### config.mk
export PLATFORM = ihp-sg13g2
export DESIGN_NAME = hangman_round_ctrl
export DESIGN_NICKNAME = d
export VERILOG_FILES = /design/src/rtl/hangman_pkg.sv /design/src/rtl/hangman_round_ctrl_guess_eval.sv /design/src/rtl/hangman_round_ctrl.sv
export SDC_FILE = /design/constraint.sdc
export NUM_CORES = 1
export LEC_CHECK = 0
export BUFFER_PORTS_ARGS = -buffer_cell sg13g2_buf_2
export CORE_ASPECT_RATIO = 0.8
export CORE_MARGIN = 35
export CORE_UTILIZATION = 44
export CTS_CLUSTER_SIZE = 7
export DETAILED_ROUTE_END_ITERATION = 8
export PLACE_DENSITY = 0.69
export SLEW_MARGIN = 10
export SYNTH_ARGS = -nofsm -noshare
export SYNTH_HDL_FRONTEND = slang
export SYNTH_SLANG_ARGS = --single-unit
### constraint.sdc
create_clock -name clk -period 1.8 [get_ports clk]
set_input_delay 0.36 -clock clk [delete_from_list [all_inputs] [get_ports clk]]
set_output_delay 0.36 -clock clk [all_outputs]
set_load 0.005 [all_outputs]
### src/rtl/hangman_pkg.sv
// Shared definitions for the hangman round controller.
//   game_state_t  : encoding of the game_state output
//   calc_code_w   : width of a letter/command code for a given alphabet size
//   start_code    : code value that means "start a new round"
package hangman_pkg;

    typedef enum logic [1:0] {
        ST_START  = 2'd0,
        ST_INGAME = 2'd1,
        ST_WIN    = 2'd2,
        ST_LOST   = 2'd3
    } game_state_t;

    // Codes 0..alpha-1 are letters and code alpha is the start command,
    // so alpha+1 distinct values must be representable.
    function automatic int calc_code_w(input int alpha);
        return $clog2(alpha + 1);
    endfunction

    function automatic int start_code(input int alpha);
        return alpha;
    endfunction

endpackage

### src/rtl/hangman_round_ctrl_guess_eval.sv
// Combinational evaluation of one letter guess against the round state.
// Ports:
//   load_x          in   letter code (or command) being presented
//   word            in   letter set of the secret word
//   guessed_mask    in   letters already guessed correctly
//   wrong_mask      in   letters already guessed wrongly
//   is_valid_letter out  load_x is a letter code (< ALPHA)
//   is_repeat       out  letter was already guessed (right or wrong)
//   is_hit          out  new letter that is in the word
//   completes_word  out  new hit that makes guessed_mask equal to word
//   letter_onehot   out  one-hot decode of load_x (zero for non-letters)
module guess_eval
    import hangman_pkg::*;
#(
    parameter int ALPHA  = 26,
    parameter int CODE_W = calc_code_w(ALPHA)
) (
    input  logic [CODE_W-1:0] load_x,
    input  logic [ALPHA-1:0]  word,
    input  logic [ALPHA-1:0]  guessed_mask,
    input  logic [ALPHA-1:0]  wrong_mask,
    output logic              is_valid_letter,
    output logic              is_repeat,
    output logic              is_hit,
    output logic              completes_word,
    output logic [ALPHA-1:0]  letter_onehot
);

    always_comb begin
        letter_onehot = '0;
        for (int unsigned i = 0; i < ALPHA; i++) begin
            letter_onehot[i] = (load_x == CODE_W'(i));
        end

        is_valid_letter = (load_x < CODE_W'(ALPHA));
        is_repeat       = |(letter_onehot & (guessed_mask | wrong_mask));
        is_hit          = !is_repeat && (|(letter_onehot & word));
        completes_word  = is_hit && ((guessed_mask | letter_onehot) == word);
    end

endmodule

### src/rtl/hangman_round_ctrl.sv
// Hangman round controller: game FSM, guessed/wrong letter masks, lives
// counter and saturating session win/loss tallies.
// Ports:
//   clk          in   system clock, rising edge
//   reset        in   asynchronous active-low reset
//   load         in   one-cycle strobe qualifying load_x
//   load_x       in   letter code 0..ALPHA-1, or ALPHA = start command
//   mask         in   secret word letter set, taken on an accepted start
//   guessed_mask out  correctly guessed letters
//   wrong_mask   out  wrongly guessed letters
//   game_state   out  0 START, 1 INGAME, 2 WIN, 3 LOST
//   lives_left   out  remaining wrong guesses
//   wrong        out  one-cycle pulse on a new wrong guess
//   repeat_guess out  one-cycle pulse on a repeated letter
//   win_count    out  rounds won since reset (saturating)
//   loss_count   out  rounds lost since reset (saturating)
module hangman_round_ctrl
    import hangman_pkg::*;
#(
    parameter int ALPHA   = 26,
    parameter int LIVES   = 5,
    parameter int SCORE_W = 8,
    parameter int CODE_W  = calc_code_w(ALPHA)
) (
    input  logic               clk,
    input  logic               reset,
    input  logic               load,
    input  logic [CODE_W-1:0]  load_x,
    input  logic [ALPHA-1:0]   mask,
    output logic [ALPHA-1:0]   guessed_mask,
    output logic [ALPHA-1:0]   wrong_mask,
    output logic [1:0]         game_state,
    output logic [3:0]         lives_left,
    output logic               wrong,
    output logic               repeat_guess,
    output logic [SCORE_W-1:0] win_count,
    output logic [SCORE_W-1:0] loss_count
);

    localparam logic [CODE_W-1:0] START_CMD  = CODE_W'(start_code(ALPHA));
    localparam logic [3:0]        LIVES_INIT = 4'(LIVES);

    game_state_t        state_q, state_d;
    logic [ALPHA-1:0]   word_q;
    logic [ALPHA-1:0]   guessed_q;
    logic [ALPHA-1:0]   wrong_mask_q;
    logic [3:0]         lives_q;
    logic               wrong_q;
    logic               repeat_q;
    logic [SCORE_W-1:0] win_q;
    logic [SCORE_W-1:0] loss_q;

    logic               is_valid_letter;
    logic               is_repeat;
    logic               is_hit;
    logic               completes_word;
    logic [ALPHA-1:0]   letter_onehot;

    logic               ev_start;
    logic               ev_letter;
    logic               ev_repeat;
    logic               ev_hit;
    logic               ev_miss;
    logic               ev_win;
    logic               ev_lose;

    guess_eval #(
        .ALPHA  (ALPHA),
        .CODE_W (CODE_W)
    ) u_guess_eval (
        .load_x          (load_x),
        .word            (word_q),
        .guessed_mask    (guessed_q),
        .wrong_mask      (wrong_mask_q),
        .is_valid_letter (is_valid_letter),
        .is_repeat       (is_repeat),
        .is_hit          (is_hit),
        .completes_word  (completes_word),
        .letter_onehot   (letter_onehot)
    );

    // Event decode. Codes above ALPHA match neither a start nor a letter
    // and therefore fall through as no-ops in every state.
    always_comb begin
        ev_start  = load && (load_x == START_CMD) && (mask != '0);
        ev_letter = load && is_valid_letter && (state_q == ST_INGAME);
        ev_repeat = ev_letter && is_repeat;
        ev_hit    = ev_letter && is_hit;
        ev_miss   = ev_letter && !is_repeat && !is_hit;
        ev_win    = ev_hit && completes_word;
        ev_lose   = ev_miss && (lives_q == 4'd1);
    end

    // State register
    always_ff @(posedge clk or negedge reset) begin
        if (!reset) begin
            state_q <= ST_START;
        end else begin
            state_q <= state_d;
        end
    end

    // Next-state logic; a start wins from any state, including mid-round
    always_comb begin
        state_d = state_q;
        if (ev_start) begin
            state_d = ST_INGAME;
        end else if (ev_win) begin
            state_d = ST_WIN;
        end else if (ev_lose) begin
            state_d = ST_LOST;
        end
    end

    // Round datapath and tallies
    always_ff @(posedge clk or negedge reset) begin
        if (!reset) begin
            word_q       <= '0;
            guessed_q    <= '0;
            wrong_mask_q <= '0;
            lives_q      <= LIVES_INIT;
            wrong_q      <= 1'b0;
            repeat_q     <= 1'b0;
            win_q        <= '0;
            loss_q       <= '0;
        end else begin
            wrong_q  <= ev_miss;
            repeat_q <= ev_repeat;

            if (ev_start) begin
                word_q       <= mask;
                guessed_q    <= '0;
                wrong_mask_q <= '0;
                lives_q      <= LIVES_INIT;
            end else begin
                if (ev_hit) begin
                    guessed_q <= guessed_q | letter_onehot;
                end
                if (ev_miss) begin
                    wrong_mask_q <= wrong_mask_q | letter_onehot;
                    lives_q      <= lives_q - 4'd1;
                end
            end

            if (ev_win && (win_q != '1)) begin
                win_q <= win_q + SCORE_W'(1);
            end
            if (ev_lose && (loss_q != '1)) begin
                loss_q <= loss_q + SCORE_W'(1);
            end
        end
    end

    // Outputs
    always_comb begin
        game_state   = state_q;
        guessed_mask = guessed_q;
        wrong_mask   = wrong_mask_q;
        lives_left   = lives_q;
        wrong        = wrong_q;
        repeat_guess = repeat_q;
        win_count    = win_q;
        loss_count   = loss_q;
    end

endmodule

Word level (Yosys, flattened, before mapping)

Index checks and enable logic that the tools add are counted.

Flip-flop bits (word level): 102
Input bits: 34
Output and inout bits: 76
Word-level logic and storage cells: 81

$add $sub $neg: 3
Magnitude comparators: 1
Equal/unequal tests: 31
Mux-type cells: 9
Bitwise operators: 5
Reduce and logical (&&, ||, !) cells: 23

Operator list:

| cell                                               | count |
|---|---|
| two-way mux 26 bit                                 | 4 |
| bitwise OR 26 bit                                  | 3 |
| == test 5 bit (second input constant)              | 11 |
| AND 26 bit                                         | 2 |
| OR reduction 26 bit                                | 2 |
| == test 5 x 4 -> 1 bit (second input constant)     | 8 |
| == test 26 bit                                     | 1 |
| nonzero test 26 bit                                | 1 |
| == test 5 x 3 -> 1 bit (second input constant)     | 4 |
| adder 8 x 1 -> 8 bit (second input constant)       | 2 |
| != test 8 bit (second input constant)              | 2 |
| logical AND 1 bit                                  | 14 |
| == test 5 x 2 -> 1 bit (second input constant)     | 2 |
| two-way mux 4 bit                                  | 2 |
| two-way mux 2 bit                                  | 3 |
| == test 5 x 1 -> 1 bit (second input constant)     | 1 |
| logical NOT 5 bit                                  | 1 |
| less-than comparator 5 bit (second input constant) | 1 |
| == test 4 x 1 -> 1 bit (second input constant)     | 1 |
| nonzero test 2 bit                                 | 2 |
| subtractor 4 x 1 -> 4 bit (second input constant)  | 1 |
| nonzero test 3 bit                                 | 1 |
| == test 2 x 1 -> 1 bit (second input constant)     | 1 |
| logical NOT 1 bit                                  | 2 |

Longest topological paths before layout

Gate-level depths: netlist of run 1.

Depth after elaboration: 11
Depth in mapped cells: 12
Mapped depth without buffers: 8

By module

Synthesis of run 1 repeated with hierarchy kept, for this count alone.

Cells, all modules: 569
Area total of the unflattened synthesis: 9,597.3 um^2

Modules (own cells, without submodules):

| module             | instances | cells each | area an instance (um^2) | seq. area each (um^2) |
|---|---|---|---|---|
| hangman_round_ctrl | 1         | 401        | 7,691.2                 | 4,996.9 |
| guess_eval         | 1         | 168        | 1,906.1                 | 0.0 |

Worst setup path after synthesis of run 1

OpenSTA, ideal clock, no wires.

Path kind: in2reg
Start: input load_x[1]
End: register win_q[4] (netlist: win_count[4])
Library setup time: 0.123 ns
Arrival: 1.655 ns
Data required time: 1.677 ns
Setup slack: 0.022 ns
Cell stages on the path: 12
Buffers on the path: 4
Cell sequence: buf_8 > or2_1 > buf_8 > nor2_1 > a22oi_1 > nand4_1 > or4_1 > nor3_1 > buf_2 > buf_2 > nand4_1 > xnor2_1

Cells in the longest elaborated chain, start to end: 8
Elaborated cells on any way between the ends: 41
Classes of those cells: order compare (1); eq/ne (26); bitwise (3); reduce/logical (11)

RTL lines:

| element                                              | RTL line                                                      | source |
|---|---|---|
| start, declared                                      | hangman_round_ctrl.sv:28                                      | `input logic [CODE_W-1:0] load_x,` |
| == test 5 x 1 -> 1 bit, or another cell as far along | hangman_round_ctrl_guess_eval.sv:32                           | `letter_onehot[i] = (load_x == CODE_W'(i));` |
| AND 26 bit                                           | hangman_round_ctrl_guess_eval.sv:36                           | `is_repeat = \|(letter_onehot & (guessed_mask \| wrong_mask));` |
| OR reduction 26 bit                                  | hangman_round_ctrl_guess_eval.sv:36                           |  |
| logical NOT 1 bit                                    | hangman_round_ctrl_guess_eval.sv:37                           | `is_hit = !is_repeat && (\|(letter_onehot & word));` |
| logical AND 1 bit                                    | hangman_round_ctrl_guess_eval.sv:37                           |  |
| logical AND 1 bit (on tied branches)                 | hangman_round_ctrl.sv:88, hangman_round_ctrl_guess_eval.sv:38 |  |
| logical AND 1 bit (*)                                | hangman_round_ctrl.sv:90                                      | `ev_win = ev_hit && completes_word;` |
| logical AND 1 bit (*)                                | hangman_round_ctrl.sv:145                                     | `if (ev_win && (win_q != '1)) begin` |
| end signal, assigned                                 | hangman_round_ctrl.sv:146                                     | `win_q <= win_q + SCORE_W'(1);` |
| end, declared                                        | hangman_round_ctrl.sv:50                                      | `logic [SCORE_W-1:0] win_q;` |

Mark *: on every way between the ends. The rest lies on a longest branch, timed or not.
A chain may end at the register's enable or synchronous reset.

Final worst setup path of run 1

Start: input load_x[4]
End: register win_q[2] (netlist: win_count[2])

The elaborated chain is that of the path after synthesis.

==> impl_metrics.ini, run 1 <==
[yosys]
synth_nets = 592
seq_area_frac_synth_pct = 50.5
netlist_area_mm2 = 0.00990
syn-mean-instance-area_um2 = 17.8
ys_ff_latch = 102
synth_cell_type_count = 38
netlist_instances = 558
ys_warn_count = 1

[critical_path]
arrival_ns = 1.95
endpoint_kind = register
startpoint_type = input port
path_max_fanout = 8
path_cells = buf_4 > nand3b_1 > buf_1 > nor2_2 > o21ai_1 > nand4_1 > buf_2 > or4_1 > nor3_2 > buf_2 > buf_8 > nand4_1 > xnor2_1
required_ns = 1.99
crit_path_top_delay_cell = or4_1
crit_path_max_incr_delay_ns = 0.21
crit_family = simple AND/OR/NAND/NOR gates
criticalPathCategory = input port to register
critPathBufInv = 5

[die]
io_pins = 110
die_w_um = 238
start_util_pct = 46.0
design.core.area_mm2 = 0.0215
die_area_mm2 = 0.0485
rows = 34
die_h_um = 204
tapCellCount = 0

[timing]
drv_fanout = 1
max_freq_mhz = 568
max_slew_margin_pct = 89.1
skew_ns = 0.0169
finalSetupViolations = 0
finalMaxSlewViolations = 0
min_period_ns = 1.76
tightest_slew_ns = 0.274
fin_crit_sh_pct = 97.9
hold_violations = 0

[cts]
cts_tree = built
cts_hold_buf = 0
clockBufferDepth = 2
clk_latency_ns = 0.31
cts_made_buffers = 17
root_buffer = buf_8
clk_pin_slew_ns = 0.03
htreeDepth = 4
clkSinkCount = 102

[routing]
ant_nets = 0
drt-metal2-wl_um = 13700
first_pass_iters = 4
drc = 0
via_per_inst = 6.35
wl_um = 27200
drt-initial-drc-count = 357
wl_per_cell_um = 33.4
wl_metal4_um = 940
dr_wl_metal3_um = 12600
vias = 5176

[power]
power_mw = 6.67
power_density_mw_per_mm2 = 518
p_clk_share_pct = 30.3
ir_worst_vdd_mv = 7.17
p_sw_mw = 1.36
p_leak_nw = 627
combPwrFrac_pct = 14.2
internal_power_mw = 5.32
swShare_pct = 20.3
seqPwrFrac_pct = 55.5

[place]
place_inst = 777
portBuffers = 109
place_area_mm2 = 0.0118
gp_congestion = 0.548
place_hpwl_um = 22300

[final_layout]
area_delta_synth_final_pct = 30.0
finalInstanceArea_mm2 = 0.0129
post-route-util_pct = 59.8
drive_above_1_share_pct = 25.6
final_cell_mix = 120 x buf_2, 114 x buf_1, 101 x dfrbpq_1
layout_commonest_cell = buf_2
antenna_cells = 0
fin_cells = 815
final_nets = 841

[global_routing]
grt_pass1_vias = 5328
antenna_found_initial = 0
grt.overflow.total = 0
grt_max_degree = 17
grt_pass1_wl_um = 39500
track_usage_pct = 7.16

[flow_run]
maxCapViolCount = 0

[run_status]
status = finished with violations
violations = fanout limit

[min_path]
hold_path.class = input port to register
[flip-flops by register name, indices dropped and copies added (netlist names)]
| register | cells |
|---|---|
| word_q | 26 |
| game_state | 2 |
| win_count | 8 |
| loss_count | 8 |
| guessed_mask | 26 |
| lives_left | 4 |
| wrong_mask | 26 |
| wrong | 1 |
| repeat_guess | 1 |
[cell families (layout without fill, tap and decap cells)]
| logic type | Yosys count | count (layout) | synth area share [%] |
|---|---|---|---|
| AO/OA/AOI/OAI | 125 | 125 | 12.0 |
| XOR/XNOR | 18 | 18 | 2.64 |
| buffers and inverters | 43 | 300 | 5.33 |
| flip-flops | 102 | 102 | 50.5 |
| multiplexers | 38 | 38 | 7.16 |
| AND/OR/NAND/NOR | 232 | 232 | 22.5 |
[layout make-up]
type / instances / area [µm²]
Fill cell: 1165 / 8650
Sequential cell: 102 / 5000
Multi-Input combinational cell: 413 / 4460
Timing Repair Buffer: 265 / 2570
Clock buffer: 17 / 749
Clock inverter: 10 / 54.4
Inverter: 8 / 49.0
[cells in the mapped netlist (all sizes together)]
| cell type | n | area (µm²) |
|---|---|---|
| dfrbpq | 102 | 5000 |
| nor2 | 86 | 646 |
| a21oi | 67 | 608 |
| o21ai | 38 | 345 |
| mux2 | 37 | 671 |
| buf | 35 | 479 |
| nor3 | 23 | 288 |
| nand4 | 20 | 218 |
| or3 | 19 | 241 |
| nand2 | 17 | 127 |
| a22oi | 14 | 152 |
| nand3 | 14 | 127 |
| xnor2 | 13 | 189 |
| and2 | 12 | 109 |
| nor4 | 9 | 120 |
| inv | 8 | 49.0 |
| nand2b | 8 | 83.5 |
| nor2b | 7 | 67.1 |
| or2 | 6 | 54.4 |
| and3 | 5 | 63.5 |
| xor2 | 5 | 72.6 |
| a21o | 4 | 50.8 |
| nand3b | 4 | 50.8 |
| a221oi | 2 | 29.0 |
| and4 | 1 | 14.5 |
| mux4 | 1 | 38.1 |
| or4 | 1 | 14.5 |
[timing repair]
| action | in CTS | in global routing |
|---|---|---|
| endpoints found under the setup margin | 3 | 58 |
| setup buffers | 0 | 12 |
| resized for setup | 2 | 30 |
| pin swaps | 0 | 21 |
[power by group through the flow]
stage          clock (mW)  combinational, mW  sequential, mW
3_3_place_gp            0              0.892            3.72
3_5_place_dp            0              0.913            3.73
4_1_cts              2.05              0.921            3.70
6_report             2.02              0.946            3.70
2_1_floorplan           0              0.465            3.65
5_1_grt              2.14               1.04            3.73
[through the flow]
stage / hold WS [ns] / setup slack (ns) / TNS [ns]
3_5_place_dp: 0.284 / -0.325 / -17.27
2_1_floorplan: 0.277 / 0.0223 / 0
5_1_grt: 0.242 / -0.0164 / -0.0169
6_report: 0.260 / 0.0386 / 0
4_1_cts: 0.241 / 0.0247 / 0
3_3_place_gp: 0.285 / -0.281 / -15.62
[metal layers]
| layer | vias to the layer above | global-route usage, % | part of all wire [%] |
|---|---|---|---|
| Metal1 | 2579 | - | - |
| Metal5 | - | 0 | 0.044 |
| Metal4 | 4 | 0 | 3.5 |
| Metal3 | 157 | 12.3 | 46 |
| Metal2 | 2436 | 16.8 | 50 |
[final timing paths]
kind | from | endpoint | slack, ns | cells after the start
min in group asynchronous | reset | guessed_mask[22]$_DFFE_PN0P_ | 0.33 | 1
min | mask[7] | word_q[7]$_DFFE_PN0P_ | 0.26 | 2
max in group asynchronous | reset | wrong_mask[16]$_DFFE_PN0P_ | 0.92 | 3
max reg2reg | guessed_mask[17]$_DFFE_PN0P_ | win_count[2]$_DFFE_PN0P_ | 0.06 | 10
max | load_x[4] | win_count[2]$_DFFE_PN0P_ | 0.04 | 13
min reg2reg | win_count[2]$_DFFE_PN0P_ | win_count[2]$_DFFE_PN0P_ | 0.29 | 1
Note: power is estimated with default switching activity, not from simulation.
==> run 2: changes to the inputs <==
--- a/config.mk
+++ b/config.mk
@@ -5,14 +5,16 @@
 export SDC_FILE = /design/constraint.sdc
 export NUM_CORES = 1
 export LEC_CHECK = 0
+export ABC_AREA = 1
 export BUFFER_PORTS_ARGS = -buffer_cell sg13g2_buf_2
 export CORE_ASPECT_RATIO = 0.8
 export CORE_MARGIN = 35
 export CORE_UTILIZATION = 44
 export CTS_CLUSTER_SIZE = 7
 export DETAILED_ROUTE_END_ITERATION = 8
-export PLACE_DENSITY = 0.69
+export PLACE_DENSITY_LB_ADDON = 0.3
 export SLEW_MARGIN = 10
 export SYNTH_ARGS = -nofsm -noshare
 export SYNTH_HDL_FRONTEND = slang
+export SYNTH_HIERARCHICAL = 1
 export SYNTH_SLANG_ARGS = --single-unit
==> impl_metrics.ini, run 2 <==
[power]
ir_worst_vdd_mv = 16.6
power_mw = 7.23
p_leak_nw = 698
power_density_mw_per_mm2 = 529

[yosys]
seq_area_frac_synth_pct = 46.3
yosysTopAreaCellShare_pct = 46.3
synth_area_leaders = dfrbpq_1 46%, nand2_1 15%, nor2_1 8.6%
synth.most_common_cell = nand2_1
synthTopCellsByCount = 224 x nand2_1, 128 x nor2_1, 102 x dfrbpq_1
ys_ff_latch = 102
ys_warn_count = 4
synth_area_leader_cell = dfrbpq_1
netlist_area_mm2 = 0.0108
synthFlopType = dfrbpq_1
synth_cell_type_count = 27
synth_nets = 844
syn-mean-instance-area_um2 = 13.3
netlist_instances = 810

[flow_run]
maxCapViolCount = 0

[critical_path]
crit_cells = 20
startpoint_type = input port
criticalPathCategory = input port to register
critPathBufInv = 4
path_cells = buf_2 > buf_1 > nor3_2 > buf_2 > nand2_1 > nand2_1 > nand2_1 > nand2_1 > nand2_1 > nor2_1 > nand2_1 > nor2_2 > nand2_2 > nor2b_2 > nand2_2 > buf_1 > nor2_1 > nand2_1 > nand2_1 > nand2_1
crit_family = simple AND/OR/NAND/NOR gates
arrival_ns = 1.88
reg2regPathDepth = 16
r2r_end = win_count[5]$_DFFE_PN0P_
worst_path_most_repeated_cell = nand2_1
r2r_start = guessed_mask[12]$_DFFE_PN0P_
path_max_fanout = 5
crit_path_top_delay_cell = nor3_2
required_ns = 1.98
endpoint_kind = register
rrSetupSlack_ns = 0.19
crit_path_max_incr_delay_ns = 0.18

[routing]
ant_nets = 0
wl_metal4_um = 432
wl_per_cell_um = 24.8
drt-initial-drc-count = 206
vias = 5761
drt-metal2-wl_um = 13100
first_pass_iters = 5
via_per_inst = 5.34
drc = 0
dr_wl_metal3_um = 13200
wl_um = 26700

[global_routing]
grt_pass1_wl_um = 39800
grt_max_degree = 17
track_usage_pct = 6.72
grt_pass1_vias = 5870
antenna_found_initial = 0
grt.overflow.total = 0

[die]
design.core.area_mm2 = 0.0238
die_w_um = 245
tapCellCount = 0
start_util_pct = 45.4
die_area_mm2 = 0.0515
die_h_um = 210
io_pins = 110
rows = 36

[timing]
tightest_slew_ns = 0.244
finalSetupViolations = 0
finalMaxSlewViolations = 0
max_freq_mhz = 587
worst_slack_ns = 0.0976
skew_ns = 0.00788
min_period_ns = 1.70
drv_fanout = 1
hold_violations = 0
max_slew_margin_pct = 90.3
fin_crit_sh_pct = 94.6

[final_layout]
fin_cells = 1078
nFillCells = 1391
post-route-util_pct = 57.5
drive_above_1_share_pct = 20.7
area_delta_synth_final_pct = 26.5
antenna_cells = 0
final_cell_mix = 214 x nand2_1, 124 x buf_1, 123 x buf_2
layout_commonest_cell = nand2_1
final_nets = 1104

[run_status]
status = finished with violations
violations = fanout limit

[cts]
cts_hold_buf = 0
clockBufferDepth = 2
cts_made_buffers = 17
clk_pin_slew_ns = 0.03
clk_latency_ns = 0.30
cts_tree = built
clkSinkCount = 102
htreeDepth = 4
root_buffer = buf_8

[min_path]
min_path_cells = 3
hold_path.class = input port to register
min_to = word_q[15]$_DFFE_PN0P_
min_from = mask[15]

[place]
post-place-ws_ns = -0.298
portBuffers = 109
place_inst = 1046
gp_congestion = 0.528
place_hpwl_um = 22500
## run 2: cell type report
class / instances / area, µm² / share of cell area, %
Inverter: 91 / 526 / 3.85
Multi-Input combinational cell: 598 / 5070 / 37.1
Clock buffer: 17 / 749 / 5.48
Timing Repair Buffer: 260 / 2270 / 16.6
Clock inverter: 10 / 54.4 / 0.398
Sequential cell: 102 / 5000 / 36.6
## run 2: what timing repair did
action / CTS / global route
resized for setup: 0 / 23
endpoints found under the setup margin: 0 / 58
setup buffers: 0 / 5
## run 2: worst max path at each step
stage | to | from
detailed placement | lives_left[3]$_DFFE_PN0P_ | load_x[0]
global placement | lives_left[3]$_DFFE_PN0P_ | load_x[0]
finish | win_count[5]$_DFFE_PN0P_ | load_x[3]
CTS | loss_count[0]$_DFFE_PN0P_ | load_x[0]
floorplan | loss_count[0]$_DFFE_PN0P_ | load_x[2]
global route | win_count[5]$_DFFE_PN0P_ | load_x[0]
## run 2: report_power, final
| group | total, mW | switching, mW | internal [mW] |
|---|---|---|---|
| clock network | 2.01 | 0.667 | 1.35 |
| registers | 3.94 | 0.266 | 3.67 |
| logic | 1.28 | 0.648 | 0.629 |
## run 2: kinds of logic after synthesis
| logic type | count (synthesis) | synth area share (%) |
|---|---|---|
| AND/OR/NAND/NOR | 512 | 38.2 |
| AO/OA/AOI/OAI | 68 | 5.71 |
| flip-flops | 102 | 46.3 |
| XOR/XNOR | 18 | 2.42 |
| buffers and inverters | 110 | 7.41 |
## run 2: routing by layer
layer	track usage (%)	part of all wire [%]
Metal5	0	0
Metal4	0	1.6
Metal3	12.4	49
Metal2	14.7	49
## run 2: per-stage QoR
step | hold WS (ns) | setup TNS, ns | instance area, µm²
2_1_floorplan | 0.265 | 0 | 10800
3_3_place_gp | 0.281 | -11.81 | 12700
3_5_place_dp | 0.292 | -15.42 | 12700
4_1_cts | 0.221 | 0 | 13500
5_1_grt | 0.212 | -0.00213 | 13700
6_report | 0.242 | 0 | 13700
## run 2: worst min-delay path, cell delays in order
cell and delay [ns]:
buf_2 0.06, nand3_1 0.04, nand2_1 0.04
==> run 3: changes to the inputs <==
--- a/config.mk
+++ b/config.mk
@@ -5,7 +5,7 @@
 export SDC_FILE = /design/constraint.sdc
 export NUM_CORES = 1
 export LEC_CHECK = 0
-export ABC_AREA = 1
+export ABC_AREA = 0
 export BUFFER_PORTS_ARGS = -buffer_cell sg13g2_buf_2
 export CORE_ASPECT_RATIO = 0.8
 export CORE_MARGIN = 35
@@ -16,5 +16,4 @@
 export SLEW_MARGIN = 10
 export SYNTH_ARGS = -nofsm -noshare
 export SYNTH_HDL_FRONTEND = slang
-export SYNTH_HIERARCHICAL = 1
 export SYNTH_SLANG_ARGS = --single-unit
==> impl_metrics.ini, run 3 (synthesized netlist as in run 1, its figures left out) <==
[run_status]
status = finished with violations
violations = fanout limit

[place]
place_area_mm2 = 0.0118
gp_congestion = 0.543
place_inst = 781
place_hpwl_um = 21900
portBuffers = 109
post-place-ws_ns = -0.325

[timing]
tightest_slew_ns = 0.290
rsz0062_at_grt = yes
skew_ns = 0.00905
fin_setup_tns_ns = 0
max_freq_mhz = 557
fin_crit_sh_pct = 99.7
finalMaxSlewViolations = 0
whs_ns = 0.255
hold_violations = 0
worst_slack_ns = 0.00532
max_slew_margin_pct = 88.4
finalSetupViolations = 0
min_period_ns = 1.79
drv_fanout = 1

[power]
power_density_mw_per_mm2 = 518
ir_worst_vdd_mv = 8.65
p_leak_nw = 630

[cts]
cts_tree = built
clockBufferDepth = 2
clk_latency_ns = 0.30
clkSinkCount = 102
cts_made_buffers = 17
root_buffer = buf_8
htreeDepth = 4
clk_pin_slew_ns = 0.03

[routing]
dr_wl_metal3_um = 12500
wl_metal4_um = 807
first_pass_iters = 4
wl_um = 26600
drt-initial-drc-count = 310
ant_nets = 0
drc = 0
drt-metal2-wl_um = 13300
vias = 5169
via_per_inst = 6.30
wl_per_cell_um = 32.4

[die]
io_pins = 110
start_util_pct = 46.0
tapCellCount = 0
die_w_um = 238
design.core.area_mm2 = 0.0215
die_area_mm2 = 0.0485
rows = 34
die_h_um = 204

[critical_path]
path_max_fanout = 8
required_ns = 1.98
arrival_ns = 1.98
startpoint_type = input port
endpoint_kind = register
criticalPathCategory = input port to register

[min_path]
hold_path.class = input port to register

[final_layout]
area_delta_synth_final_pct = 30.2
layout_commonest_cell = buf_2
final_cell_mix = 132 x buf_2, 114 x buf_1, 102 x dfrbpq_1
finalInstanceArea_mm2 = 0.0129
final_nets = 847
drive_above_1_share_pct = 25.0
fin_cells = 821
antenna_cells = 0

[global_routing]
grt_max_degree = 17
grt.overflow.total = 0
antenna_found_initial = 0
grt_pass1_wl_um = 39000
track_usage_pct = 7.08
grt_pass1_vias = 5364

[flow_run]
maxCapViolCount = 0
==> run 3: metrics by stage <==
step                util [%]  total power, mW
floorplan                  -             4.11
global placement        54.9             4.60
detailed placement      54.9             4.63
CTS                     58.7             6.66
global route            59.9             6.90
finish                  59.9             6.68
==> run 3: layer usage <==
layer	GRT usage, %	share of wire (%)	vias to the layer above
Metal4	0.0793	3.0	4
Metal3	12.2	47	148
Metal2	16.4	50	2427
Metal5	0	0.098	-
Metal1	-	-	2590
==> run 3: worst paths after layout <==
check	cells after the start	end	startpoint	slack, ns
worst min register to register	1	win_count[4]$_DFFE_PN0P_	win_count[4]$_DFFE_PN0P_	0.29
worst min-delay path	2	word_q[8]$_DFFE_PN0P_	mask[8]	0.26
max in group asynchronous	3	wrong_mask[18]$_DFFE_PN0P_	reset	0.98
min in group asynchronous	1	win_count[3]$_DFFE_PN0P_	reset	0.29
worst max-delay path	14	win_count[5]$_DFFE_PN0P_	load_x[3]	0.005
worst max register to register	10	win_count[5]$_DFFE_PN0P_	guessed_mask[17]$_DFFE_PN0P_	0.08
==> run 3: cell type report <==
cell class / count / area [µm²]
clock buffers: 17 / 749
clock inverters: 10 / 54.4
fillers: 1148 / 8640
inverters: 8 / 49.0
multi-input cells: 413 / 4420
flip-flops and latches: 102 / 5000
repair buffers: 271 / 2630
==> run 3: repair_timing <==
action	4_1_cts	5_1_grt
hold buffers	0	0
pin swaps	5	17
endpoints found under the setup margin	7	51
gates resized for setup	1	27
setup buffers	3	10
==> run 3: worst max-delay path, cell delays in order <==
cell and delay (ns):
buf_16 0.06, buf_16 0.07, buf_1 0.08, buf_1 0.08, nor3_2 0.10, buf_1 0.13, a21oi_1 0.09, xnor2_1 0.13
a21oi_1 0.09, nand4_1 0.14, nor4_2 0.20, buf_4 0.17, nand3_1 0.10, mux2_1 0.16
==> run 3: report_power, final <==
group | total (mW) | switching, mW | internal (mW)
logic | 0.943 | 0.456 | 0.487
registers | 3.70 | 0.212 | 3.49
clock network | 2.03 | 0.686 | 1.35
